<file path="src/rtl/cpu_pkg.sv">
// cpu_pkg: shared state encoding and default word width for the multicycle CPU slice.
package cpu_pkg;
  localparam int WORD_W_DEF = 16;
  typedef enum logic [1:0] {IDLE, READ, WRITE, DONE} mau_state_e;
endpackage

</file>
<file path="src/rtl/mem_timeout_cnt.sv">
// mem_timeout_cnt: clear/enable cycle counter flagging the cycle whose edge reaches TIMEOUT_CYC.
module mem_timeout_cnt #(
  parameter int TIMEOUT_CYC = 255
) (
  input  logic clk,
  input  logic reset_n,
  input  logic clr,
  input  logic en,
  output logic tc
);
  localparam int W = $clog2(TIMEOUT_CYC) + 1;
  logic [W-1:0] cnt;
  always_ff @(posedge clk or negedge reset_n)
    if (!reset_n) cnt <= '0;
    else cnt <= clr ? '0 : en ? cnt + 1'b1 : cnt;
  assign tc = en && cnt == W'(TIMEOUT_CYC - 1);
endmodule

</file>
<file path="src/rtl/mem_access_unit.sv">
// mem_access_unit: turns level-style CPU memory requests into a readM/writeM handshake with IR/MDR capture.
module mem_access_unit import cpu_pkg::*; #(
  parameter int WORD_W      = WORD_W_DEF,
  parameter int TIMEOUT_CYC = 255
) (
  input  logic              clk,
  input  logic              reset_n,
  input  logic              mem_read,
  input  logic              mem_write,
  input  logic              ir_write,
  input  logic              iord,
  input  logic [WORD_W-1:0] pc,
  input  logic [WORD_W-1:0] alu_out,
  input  logic [WORD_W-1:0] store_data,
  output logic              readM,
  output logic              writeM,
  output logic [WORD_W-1:0] address,
  output logic [WORD_W-1:0] m_wdata,
  input  logic [WORD_W-1:0] m_rdata,
  input  logic              inputReady,
  input  logic              ackOutput,
  output logic [WORD_W-1:0] instr,
  output logic [WORD_W-1:0] mdr,
  output logic              busy,
  output logic              done,
  output logic              mem_err
);
  mau_state_e state, state_nxt;
  logic acc, rd_ok, wr_ok, tc, dest_ir;
  mem_timeout_cnt #(.TIMEOUT_CYC(TIMEOUT_CYC)) u_cnt (
    .clk(clk), .reset_n(reset_n), .clr(acc), .en(readM || writeM), .tc(tc)
  );
  always_ff @(posedge clk or negedge reset_n)
    if (!reset_n) state <= IDLE;
    else state <= state_nxt;
  always_comb begin
    acc       = state == IDLE && (mem_read || mem_write);
    rd_ok     = state == READ && inputReady;
    wr_ok     = state == WRITE && ackOutput;
    readM     = state == READ;
    writeM    = state == WRITE;
    done      = state == DONE;
    busy      = readM || writeM || acc;
    state_nxt = acc ? (mem_read ? READ : WRITE) :
                (rd_ok || wr_ok || tc || done) ? (done ? IDLE : DONE) : state;
  end
  // a response on the terminal-count edge wins over the timeout
  always_ff @(posedge clk or negedge reset_n)
    if (!reset_n) begin
      address <= '0;
      m_wdata <= '0;
      dest_ir <= 1'b0;
      instr   <= '0;
      mdr     <= '0;
      mem_err <= 1'b0;
    end else begin
      if (acc) begin
        address <= iord ? alu_out : pc;
        m_wdata <= store_data;
        dest_ir <= ir_write;
      end
      if (rd_ok && dest_ir) instr <= m_rdata;
      if (rd_ok && !dest_ir) mdr <= m_rdata;
      if ((acc && mem_read && mem_write) || (tc && !rd_ok && !wr_ok)) mem_err <= 1'b1;
    end
endmodule

</file>
<file path="config.mk">
export PLATFORM = ihp-sg13g2
export DESIGN_NAME = mem_access_unit
export DESIGN_NICKNAME = d
export VERILOG_FILES = /design/src/rtl/cpu_pkg.sv /design/src/rtl/mem_timeout_cnt.sv /design/src/rtl/mem_access_unit.sv
export SDC_FILE = /design/constraint.sdc
export NUM_CORES = 1
export LEC_CHECK = 0
export ABC_AREA = 1
export BUFFER_PORTS_ARGS = -buffer_cell sg13g2_buf_4
export CORE_MARGIN = 20
export CORE_UTILIZATION = 50
export DETAILED_ROUTE_END_ITERATION = 10
export MAX_ROUTING_LAYER = Metal4
export PLACE_DENSITY_LB_ADDON = 0.25
export SLEW_MARGIN = 25
export SYNTH_ARGS = -nofsm -noshare
export SYNTH_HDL_FRONTEND = slang
export SYNTH_SLANG_ARGS = --single-unit
</file>
<file path="constraint.sdc">
create_clock -name clk -period 1.2 [get_ports clk]
set_clock_uncertainty 0.15 [all_clocks]
set_input_delay 0.18 -clock clk [delete_from_list [all_inputs] [get_ports clk]]
set_output_delay 0.18 -clock clk [all_outputs]
set_load 0.02 [all_outputs]
</file>
== Yosys cells after proc, flatten, opt, wreduce, memory -nomap -nowiden ==
Cells that the tools add are included.

* Register bits: 77
* Input bits: 72
* Output and inout port bits: 69

* $add $sub $neg: 1
* Equality and inequality tests: 4
* Muxes and demuxes: 7
* Reductions and logical operators: 23

{| class="wikitable"
|+ Operators with widths
! kind !! number
|-
| $mux 9 || 2
|-
| $mux 16 || 1
|-
| $logic_and 1x1->1 || 10
|-
| $add 9x1->9 const B || 1
|-
| $eq 9x8->1 const B || 1
|-
| $mux 2 || 4
|-
| $logic_or 1x1->1 || 7
|-
| $eq 2x2->1 const B || 2
|-
| $reduce_bool 2->1 || 2
|-
| $logic_not 1->1 || 3
|-
| $eq 2x1->1 const B || 1
|-
| $logic_not 2->1 || 1
|}

== Longest topological paths before layout ==
Gate-level depths: netlist (run 1).

* Word-level depth: 7
* Gate-level depth with buffers: 7

== Cells and area by module ==
From an unflattened synthesis (run 1), not the netlist that was laid out.

* Cells, all modules: 332
* Area total of the unflattened synthesis: 6,129.0 um^2

{| class="wikitable"
|+ Modules (own cells, without submodules)
! module !! instances !! cells each !! area each (um^2) !! sequential area each (um^2)
|-
| mem_access_unit || 1 || 281 || 5,336.2 || 3,331.2
|-
| mem_timeout_cnt || 1 || 51 || 792.9 || 440.9
|}

== Worst setup path before layout (run 1) ==
Ideal clock, no wire load.

* Path kind: reg2reg
* Start point: register state[0]
* End point: register u_cnt.cnt[6]
* Setup time: 123 ps
* Arrival time: 788 ps
* Data required time: 927 ps
* Path slack: 139 ps
* Cell stages (with the launch flop): 6
* Path through: dfrbpq_1 > xor2_1 > nor2_2 > inv_4 > nand3_1 > a21oi_1

* Longest elaborated chain between the ends: 3
* Elaborated cells on any way between the ends: 7
* Those cells by class: eq/ne: 2; mux: 1; reduce/logical: 4

{| class="wikitable"
|+ Ends and longest elaborated chain
! element !! RTL line !! source
|-
| start: declaration || mem_access_unit.sv:28 || <nowiki>mau_state_e state, state_nxt;</nowiki>
|-
| start signal: assignment || mem_access_unit.sv:35 || <nowiki>else state <= state_nxt;</nowiki>
|-
| $eq 2x1->1, or another cell as far along || mem_access_unit.sv:40 || <nowiki>readM = state == READ;</nowiki>
|-
| $logic_or 1x1->1 or $logic_and 1x1->1 (tied branches) || mem_access_unit.sv:31, mem_access_unit.sv:37 ||
|-
| $reduce_bool 2->1 (no source line) or $mux 9 (tied branches) || n/a ||
|-
| end signal: assignment || mem_timeout_cnt.sv:15 || <nowiki>else cnt <= clr ? '0 : en ? cnt + 1'b1 : cnt;</nowiki>
|-
| end: declaration || mem_timeout_cnt.sv:12 || <nowiki>logic [W-1:0] cnt;</nowiki>
|}

Several ways; a longest one is shown, not always the timed one.
A chain may end at the register's enable or synchronous reset.

== Worst setup path after layout (run 1) ==
* Start point: input pc[7]
* End point: register address[7]

* Longest elaborated chain between the ends: 1

{| class="wikitable"
|+ Ends and longest elaborated chain
! element !! RTL line !! source
|-
| start: declaration || mem_access_unit.sv:12 || <nowiki>input logic [WORD_W-1:0] pc,</nowiki>
|-
| $mux 16 || mem_access_unit.sv:58 || <nowiki>address <= iord ? alu_out : pc;</nowiki>
|-
| end signal: assignment || mem_access_unit.sv:58 ||
|-
| end: declaration || mem_access_unit.sv:17 || <nowiki>output logic [WORD_W-1:0] address,</nowiki>
|}

Every way passes these cells.

==> results of run 1 <==
==> flip-flops by register name, indices dropped and copies added (netlist names) <==
| name | count |
|---|---|
| dest_ir | 1 |
| mdr | 16 |
| address | 16 |
| mem_err | 1 |
| m_wdata | 16 |
| instr | 16 |
| state | 2 |
| u_cnt.cnt | 9 |
==> cell type report <==
type                            count  area, um^2  share of cell area [%]
Clock inverter                      3        16.3                   0.162
Multi-Input combinational cell    211        1980                    19.6
Timing Repair Buffer              267        3750                    37.2
Clock buffer                       17         392                    3.88
Inverter                           32         181                    1.80
Sequential cell                    77        3780                    37.4
==> worst min path at each step <==
stage	startpoint	endpoint	slack [ps]	cells after the start
floorplan	u_cnt.cnt[4]	u_cnt.cnt[4]	120	2
global placement	u_cnt.cnt[4]	u_cnt.cnt[4]	130	2
detailed placement	mdr[15]	mdr[15]	130	2
CTS	inputReady	instr[4]	70	6
global route	inputReady	mdr[10]	90	6
finish	inputReady	mdr[10]	80	6
==> layer usage <==
layer,part of all wire [%],up-vias,wire (um)
Metal1,-,1694,-
Metal2,61,1627,10700
Metal3,33,143,5750
Metal4,6.7,0,1180
Metal5,0,-,0
==> Yosys cell counts, drive strengths merged <==
master	instances	area share (%)
a22oi	1	0.18
nand2	51	6.2
nor2	36	4.4
xor2	1	0.24
dfrbpq	77	62
nor2b	1	0.15
mux2	17	5.1
a21oi	22	3.3
buf	17	2.6
inv	32	3.0
nand3	6	0.90
o21ai	53	7.9
nor3	5	0.87
nand2b	18	2.7
==> cells by family (layout without fill, tap and decap cells) <==
kind of cell / after synthesis / after routing / synth area share [%]
DFF: 77 / 77 / 62.4
AOI/OAI and AO/OA: 76 / 76 / 11.4
buffers and inverters: 49 / 319 / 5.58
muxes: 17 / 17 / 5.10
xor gates and xnor gates: 1 / 1 / 0.240
and+or+nand+nor: 117 / 117 / 15.3
==> timing repair <==
action	in CTS	in global routing
pin swaps	2	4
hold buffers	68	0
gates resized for setup	9	15
setup buffers	11	11
setup endpoints to repair	10	65
endpoints found under the hold margin	70	0
==> worst max-delay path, stage by stage <==
cell and delay (ps):
dlygate4sd3_1 390, buf_4 90, o21ai_1 130, dlygate4sd3_1 440
a21oi_1 70
==> power groups by stage <==
stage	clock network [mW]	logic, mW	registers, mW
global route	1.79	4.50	5.59
detailed placement	0	3.69	5.50
floorplan	0	1.20	5.92
global placement	0	3.59	5.47
CTS	1.68	4.04	5.47
finish	1.68	4.21	5.51
==> layout by cell type, fill, tap and decap left out, types with 2 or more instances in the layout <==
cell	instances
nor2_1	31
buf_1	34
dfrbpq_1	75
nor2_2	5
buf_2	15
nand2_2	3
mux2_1	17
nor3_1	3
buf_8	25
nand2_1	48
nand2b_1	17
dfrbpq_2	2
inv_1	33
a21oi_1	20
buf_4	142
o21ai_1	53
nor3_2	2
dlygate4sd3_1	68
a21oi_2	2
nand3_1	6
==> impl_metrics.env, run 1 <==
export IMPL_cp_arrival_ps=1300
export IMPL_wire_per_inst_um=29.0
export IMPL_maxSlewViolCount=0
export IMPL_slew_headroom_pct=92.1
export IMPL_drv_fanout=1
export IMPL_synth_cell_area_mm2=0.00605
export IMPL_num_tap_cells=0
export IMPL_routed_wl_um=17600
export IMPL_metal2_usage_pct=30.5
export IMPL_drt_iter0_drc=194
export IMPL_area_delta_synth_final_pct=66.9
export IMPL_grt_use_metal3_pct=12.7
export IMPL_gr_usage_metal4_pct=1.33
export IMPL_rrSetupSlack_ps=20
export IMPL_initial_utilization_pct=52.2
export IMPL_fmax_ghz=0.810
export IMPL_cts_root_buf="buf_4"
export IMPL_ios=141
export IMPL_dieArea_mm2=0.0225
export IMPL_required_ps=1270
export IMPL_grt_overflow_total=0
export IMPL_fillers=315
export IMPL_track_usage_pct=14.6
export IMPL_die_height_um=150
export IMPL_io_buffer_count=140
export IMPL_cellLeakagePower_nw=219
export IMPL_grt_start_max_net_pins=17
export IMPL_total_power_mw=11.4
export IMPL_clk_pin_slew_ps=30
export IMPL_place_congestion=0.749
export IMPL_syn_area_per_cell_um2=18.0
export IMPL_hold_class="primary input to register"
export IMPL_power_frac_comb_pct=36.9
export IMPL_maxCapViolCount=0
export IMPL_drt_pass1_iter_count=4
export IMPL_worstSetupEndpoint="address[7]"
export IMPL_internal_power_mw=8.19
export IMPL_ff2ff_path_depth=6
export IMPL_fin_nets=678
export IMPL_seq_power_share_pct=48.3
export IMPL_r2r_end="instr[10]"
export IMPL_dieWidth_um=150
export IMPL_numCtsBuffers=17
export IMPL_clkPwrFrac_pct=14.7
export IMPL_synth_warnings=1
export IMPL_antenna_left=0
export IMPL_status="finished, violations left"
export IMPL_drc=0
export IMPL_worst_setup_path_end_kind="register"
export IMPL_finalInstanceArea_mm2=0.0101
export IMPL_place_detailed_hpwl_um=11300
export IMPL_h_tree_depth=4
export IMPL_place_inst=501
export IMPL_sw_frac_of_total_pct=28.2
export IMPL_setup_ws_ps=-34.9
export IMPL_clock_latency_ps=330
export IMPL_final_cell_count_no_fill=607
export IMPL_fin_util_pct=87.2
export IMPL_setup_viol=3
export IMPL_ir_worst_vdd_v=0.00867
export IMPL_ctsLongestPathBuffers=2
export IMPL_cts_sinks=77
export IMPL_drive_gt1_share_pct=32.8
export IMPL_finalSetupTns_ps=-66.7
export IMPL_ys_seq_area_share_pct=62.4
export IMPL_period_needed_ps=1230
export IMPL_timing_final_crit_share_pct=103
export IMPL_core_area_mm2=0.0116
export IMPL_antenna_found_initial=0
export IMPL_critical_path_startpoint="pc[7]"
export IMPL_synthCells=337
export IMPL_crit_type="primary input to register"
export IMPL_startpoint_type="primary input"
export IMPL_post_dp_cell_area_mm2=0.00835
export IMPL_powerDensity_mw_per_mm2=1130
export IMPL_crit_fanout=1
export IMPL_dp_slack_ps=-17.1
export IMPL_syn_nets=409
export IMPL_first_global_vias=3473
export IMPL_row_count=28
export IMPL_diodes=0
export IMPL_yosysUniqueCellTypes=20
export IMPL_hold_ws_ps=84.3
export IMPL_hold_violations=0
export IMPL_rsz0062_at_grt="true"
export IMPL_violations="max-fanout violations, negative setup slack"
export IMPL_tightest_slew_ps=197
export IMPL_p_switching_mw=3.22
export IMPL_top_usage_layer="Metal2"
export IMPL_synth_seq_cells=77
export IMPL_grt_pass1_wl_um=25500
export IMPL_tritoncts="built"
export IMPL_regToRegStartpoint="state[1]"
export IMPL_via_count=3464
export IMPL_vias_per_cell=5.71
Power figures use the tool's default switching activity.
==> run 2, diff against run 1 <==
CTS_CLUSTER_SIZE = 6   (was unset)
PLACE_DENSITY = 0.89   (was unset)
PLACE_DENSITY_LB_ADDON = unset   (was 0.25)
clock period = 1.5 ns   (was 1.2 ns; I/O delays follow)
==> impl_metrics.env, run 2 (same netlist as run 1, synthesis figures left out) <==
export IMPL_dieWidth_um=150
export IMPL_first_global_vias=3461
export IMPL_initial_utilization_pct=52.2
export IMPL_cellLeakagePower_nw=236
export IMPL_status="finished, violations left"
export IMPL_final_common_cell="buf_4"
export IMPL_cts_sinks=77
export IMPL_final_cell_count_no_fill=576
export IMPL_grt_pass1_wl_um=26200
export IMPL_die_height_um=150
export IMPL_place_inst=498
export IMPL_fin_util_pct=82.5
export IMPL_vias_per_cell=6.12
export IMPL_hold_class="primary input to register"
export IMPL_drc=0
export IMPL_drive_gt1_share_pct=29.7
export IMPL_worst_setup_path_end_kind="primary output"
export IMPL_clock_latency_ps=340
export IMPL_maxSlewViolCount=0
export IMPL_via_count=3523
export IMPL_num_tap_cells=0
export IMPL_slew_headroom_pct=91.2
export IMPL_powerDensity_mw_per_mm2=925
export IMPL_tightest_slew_ps=220
export IMPL_antenna_left=0
export IMPL_r2r_end="state[0]"
export IMPL_rsz0062_at_grt="false"
export IMPL_place_congestion=0.704
export IMPL_drt_pass1_iter_count=4
export IMPL_area_delta_synth_final_pct=58.0
export IMPL_crit_type="register to primary output"
export IMPL_metal4_length_um=1830
export IMPL_setup_viol=0
export IMPL_routed_wl_um=18000
export IMPL_tritoncts="built"
export IMPL_period_needed_ps=1440
export IMPL_diodes=0
export IMPL_hold_violations=0
export IMPL_fmax_ghz=0.696
export IMPL_place_detailed_hpwl_um=12000
export IMPL_ff2ff_path_depth=7
export IMPL_h_tree_depth=4
export IMPL_maxCapViolCount=0
export IMPL_top_usage_layer="Metal2"
export IMPL_drt_metal2_wl_um=10500
export IMPL_ctsLongestPathBuffers=2
export IMPL_clk_pin_slew_ps=30
export IMPL_required_ps=1120
export IMPL_hold_end="address[5]"
export IMPL_ios=141
export IMPL_dieArea_mm2=0.0225
export IMPL_startpoint_type="register"
export IMPL_rrSetupSlack_ps=100
export IMPL_wl_metal3_um=5670
export IMPL_io_buffer_count=140
export IMPL_cp_arrival_ps=1060
export IMPL_min_delay_start="alu_out[5]"
export IMPL_metal2_usage_pct=32.5
export IMPL_cts_root_buf="buf_4"
export IMPL_regToRegStartpoint="state[1]"
export IMPL_fin_nets=647
export IMPL_grt_start_max_net_pins=17
export IMPL_drv_fanout=1
export IMPL_antenna_found_initial=0
export IMPL_worstHoldPathCells=4
export IMPL_gr_usage_metal4_pct=1.88
export IMPL_grt_use_metal3_pct=12.0
export IMPL_crit_fanout=7
export IMPL_drt_iter0_drc=321
export IMPL_ir_worst_vdd_v=0.0104
export IMPL_track_usage_pct=15.1
export IMPL_wire_per_inst_um=31.2
export IMPL_violations="max-fanout violations"
export IMPL_finalSetupTns_ps=0
export IMPL_layout_common_cells="buf_4, dfrbpq_1, dlygate4sd3_1"
export IMPL_grt_overflow_total=0
export IMPL_row_count=28
export IMPL_numCtsBuffers=17
export IMPL_core_area_mm2=0.0116
export IMPL_timing_final_crit_share_pct=95.7
## run 2: cell count changes in the layout (fill, tap and decap cells not counted), moves of 2 or more
cell           delta
a21oi_1           +2
a21oi_2           -2
buf_2            -10
buf_8             -8
dlygate4sd3_1    -13
nor2_1            +3
nor2_2            -3
## run 2: per-layer routing
metal | part of all wire, % | vias up
Metal5 | 0 | -
Metal4 | 10 | 0
Metal3 | 32 | 203
Metal2 | 58 | 1686
Metal1 | - | 1634
## run 2: final cells by class
| cell class | count | area [um^2] |
|---|---|---|
| inverters | 32 | 180 |
| flip-flops and latches | 77 | 3770 |
| clock inverters | 3 | 16.3 |
| repair buffers | 236 | 3250 |
| multi-input cells | 211 | 1950 |
| fillers | 361 | 2020 |
| clock buffers | 17 | 392 |
## run 2: worst max-delay path by stage
stage / slack, ps / cells past startpoint / end / start
3_5_place_dp: 170 / 6 / m_wdata[6] / mem_read
6_report: 60 / 4 / busy / state[1]
5_1_grt: 6 / 4 / busy / state[1]
3_3_place_gp: 210 / 6 / m_wdata[4] / mem_read
4_1_cts: 50 / 4 / busy / state[0]
2_1_floorplan: 440 / 5 / u_cnt.cnt[6] / state[0]
## run 2: stage by stage
stage | hold slack (ps) | setup WS [ps] | cell area [um^2] | power (mW)
6_report | 9.55 | 64.2 | 9560 | 8.84
5_1_grt | 0.695 | 5.81 | 9560 | 9.19
4_1_cts | 1.06 | 52.6 | 9510 | 8.69
3_5_place_dp | 135 | 166 | 8220 | 7.26
3_3_place_gp | 130 | 213 | 8220 | 7.14
2_1_floorplan | 118 | 439 | 6050 | 5.70
## run 2: timing repair
item	in CTS	in global routing
gates resized for setup	0	2
hold endpoints to repair	69	2
setup buffers	1	2
setup endpoints to repair	1	2
hold buffers	53	2
pin swaps	1	2
## run 2: worst max-delay path, stage by stage, from the launching register on
cell and delay (ps):
dfrbpq_1 260, xor2_1 190, nor2_2 100, inv_4 60, buf_4 110
## run 2: where the power goes
| group | total (mW) | switching (mW) | internal, mW |
|---|---|---|---|
| sequential | 4.42 | 0.406 | 4.01 |
| combinational | 3.09 | 1.59 | 1.49 |
| clock | 1.34 | 0.532 | 0.809 |
| total | 8.84 | 2.53 | 6.31 |
==> run 3, diff against run 2 <==
ABC_AREA = 0   (was 1)
==> impl_metrics.env, run 3 <==
export IMPL_drt_pass1_iter_count=4
export IMPL_period_needed_ps=1440
export IMPL_hold_ws_ps=-11.1
export IMPL_netlist_area_leader_share_pct=61.8
export IMPL_violations="negative hold slack, max-fanout violations"
export IMPL_dieWidth_um=151
export IMPL_synthTopCellsByArea="dfrbpq_1, mux2_1, a21oi_1, nor2_1, nor2b_1"
export IMPL_powerDensity_mw_per_mm2=954
export IMPL_grt_start_max_net_pins=17
export IMPL_core_area_mm2=0.0116
export IMPL_layout_common_cells="buf_4, dfrbpq_1, dlygate4sd3_1"
export IMPL_hold_class="primary input to register"
export IMPL_synth_cell_area_mm2=0.00611
export IMPL_final_cell_count_no_fill=509
export IMPL_startpoint_type="register"
export IMPL_place_congestion=0.741
export IMPL_status="finished, violations left"
export IMPL_timing_final_crit_share_pct=96.3
export IMPL_ir_worst_vdd_v=0.0167
export IMPL_first_global_vias=3083
export IMPL_drc=0
export IMPL_slowest_delay_ps=230
export IMPL_cp_common_cell="buf_4"
export IMPL_area_delta_synth_final_pct=58.3
export IMPL_initial_utilization_pct=52.5
export IMPL_rrSetupSlack_ps=80
export IMPL_drt_iter0_drc=165
export IMPL_fin_nets=580
export IMPL_ys_seq_area_share_pct=61.8
export IMPL_synth_main_ff_cell="dfrbpq_1"
export IMPL_cts_sinks=77
export IMPL_grt_pass1_wl_um=24300
export IMPL_routed_wl_um=16500
export IMPL_ctsLongestPathBuffers=2
export IMPL_ios=141
export IMPL_final_common_cell="buf_4"
export IMPL_setup_ws_ps=56.1
export IMPL_yosys_top_cells_count="dfrbpq_1, mux2_1, a21oi_1, nor2_1, nor2b_1"
export IMPL_cp_slowest_cell="dfrbpq_1"
export IMPL_slew_headroom_pct=89.7
export IMPL_tightest_slew_ps=257
export IMPL_drive_gt1_share_pct=36.3
export IMPL_crit_fanout=7
export IMPL_path_buf_inv=3
export IMPL_die_height_um=151
export IMPL_clock_latency_ps=330
export IMPL_total_power_mw=9.22
export IMPL_syn_nets=342
export IMPL_crit_type="register to primary output"
export IMPL_antenna_found_initial=0
export IMPL_crit_family="buffers and inverters"
export IMPL_synthCells=270
export IMPL_path_cells="buf_4 -> and2_2 -> buf_2 -> buf_4"
export IMPL_via_count=2940
export IMPL_num_tap_cells=0
export IMPL_synth_area_leader_cell="dfrbpq_1"
export IMPL_diodes=0
export IMPL_worst_setup_path_end_kind="primary output"
export IMPL_drv_fanout=1
export IMPL_antenna_left=0
export IMPL_row_count=28
export IMPL_setup_viol=0
export IMPL_r2r_end="mdr[1]"
export IMPL_track_usage_pct=14.0
export IMPL_fmax_ghz=0.693
export IMPL_cellLeakagePower_nw=240
export IMPL_cp_arrival_ps=1070
export IMPL_finalSetupTns_ps=0
export IMPL_place_inst=431
export IMPL_maxCapViolCount=0
export IMPL_wire_per_inst_um=32.4
export IMPL_synth_warnings=1
export IMPL_yosysUniqueCellTypes=28
export IMPL_required_ps=1120
export IMPL_dieArea_mm2=0.0227
export IMPL_worstSetupEndpoint="done"
export IMPL_ff2ff_path_depth=5
export IMPL_tritoncts="built"
export IMPL_cp_depth=4
export IMPL_place_detailed_hpwl_um=11000
export IMPL_vias_per_cell=5.78
export IMPL_hold_violations=1
export IMPL_numCtsBuffers=17
export IMPL_synth_seq_cells=77
export IMPL_io_buffer_count=140
export IMPL_maxSlewViolCount=0
export IMPL_h_tree_depth=4
export IMPL_regToRegStartpoint="state[0]"
export IMPL_grt_overflow_total=0
export IMPL_cts_root_buf="buf_4"
export IMPL_dp_slack_ps=165
export IMPL_critical_path_startpoint="state[1]"
export IMPL_clk_pin_slew_ps=30
export IMPL_synth_most_common_cell="dfrbpq_1"
export IMPL_syn_area_per_cell_um2=22.6
## run 3: changes by cell type after synthesis, moves of 6 or more
cell and delta:
a21oi_1 +14, inv_1 -26, mux2_1 +28, mux2_2 +6, nand2_1 -43, nand2b_1 -18
nor2_1 -8, nor2b_1 +19, o21ai_1 -49
## run 3: logic make-up after synthesis
| group | share of synthesized area, % |
|---|---|
| xor gates and xnor gates | 1.43 |
| buffers and inverters | 4.63 |
| and+or+nand+nor | 10.2 |
| AOI/OAI and AO/OA | 6.63 |
| DFF | 61.8 |
| muxes | 15.3 |
## run 3: tightest hold or removal path: stages
cell and delay (ps):
buf_4 60, a21oi_1 90, a21oi_1 60
## run 3: how the worst min path moves through the flow
stage | start | to | slack [ps] | cells past startpoint
floorplan | u_cnt.cnt[0] | u_cnt.cnt[0] | 150 | 1
global placement | address[15] | address[15] | 150 | 2
detailed placement | address[11] | address[11] | 150 | 2
CTS | alu_out[8] | address[8] | 2 | 3
global route | pc[5] | address[5] | 0.2 | 4
finish | alu_out[8] | address[8] | -10 | 3
## run 3: power by group
part | total, mW | internal (mW) | switching (mW)
Clock | 1.36 | 0.809 | 0.549
Sequential | 4.51 | 4.07 | 0.437
Combinational | 3.35 | 1.86 | 1.50
Total | 9.22 | 6.74 | 2.48
## run 3: metrics by stage
step	util, %	hold WS, ps	area (um^2)
finish	83.1	-11.1	9670
global route	83.1	0.165	9670
CTS	82.7	1.78	9630
detailed placement	71.2	149	8290
global placement	71.2	145	8290
floorplan	-	147	6110
## run 3: repair_timing
action | 4_1_cts | 5_1_grt
setup buffers | 1 | 0
hold buffers | 56 | 1
resized for setup | 3 | 4
setup endpoints to repair | 2 | 2
endpoints found under the hold margin | 67 | 1
pin swaps | 1 | 0
## run 3: area by class of cell
type | count | area, um^2
Multi-Input combinational cell | 171 | 2060
Sequential cell | 77 | 3770
Clock buffer | 17 | 392
Clock inverter | 3 | 16.3
Timing Repair Buffer | 236 | 3400
Fill cell | 354 | 1970
Inverter | 5 | 27.2
## run 3: routing by layer
metal   up-vias  wire length (um)  track usage [%]
Metal4        0               389            0.269
Metal2     1384              9360             27.0
Metal1     1476                 -                -
Metal3       80              6730             14.4
Metal5        -                 0                -
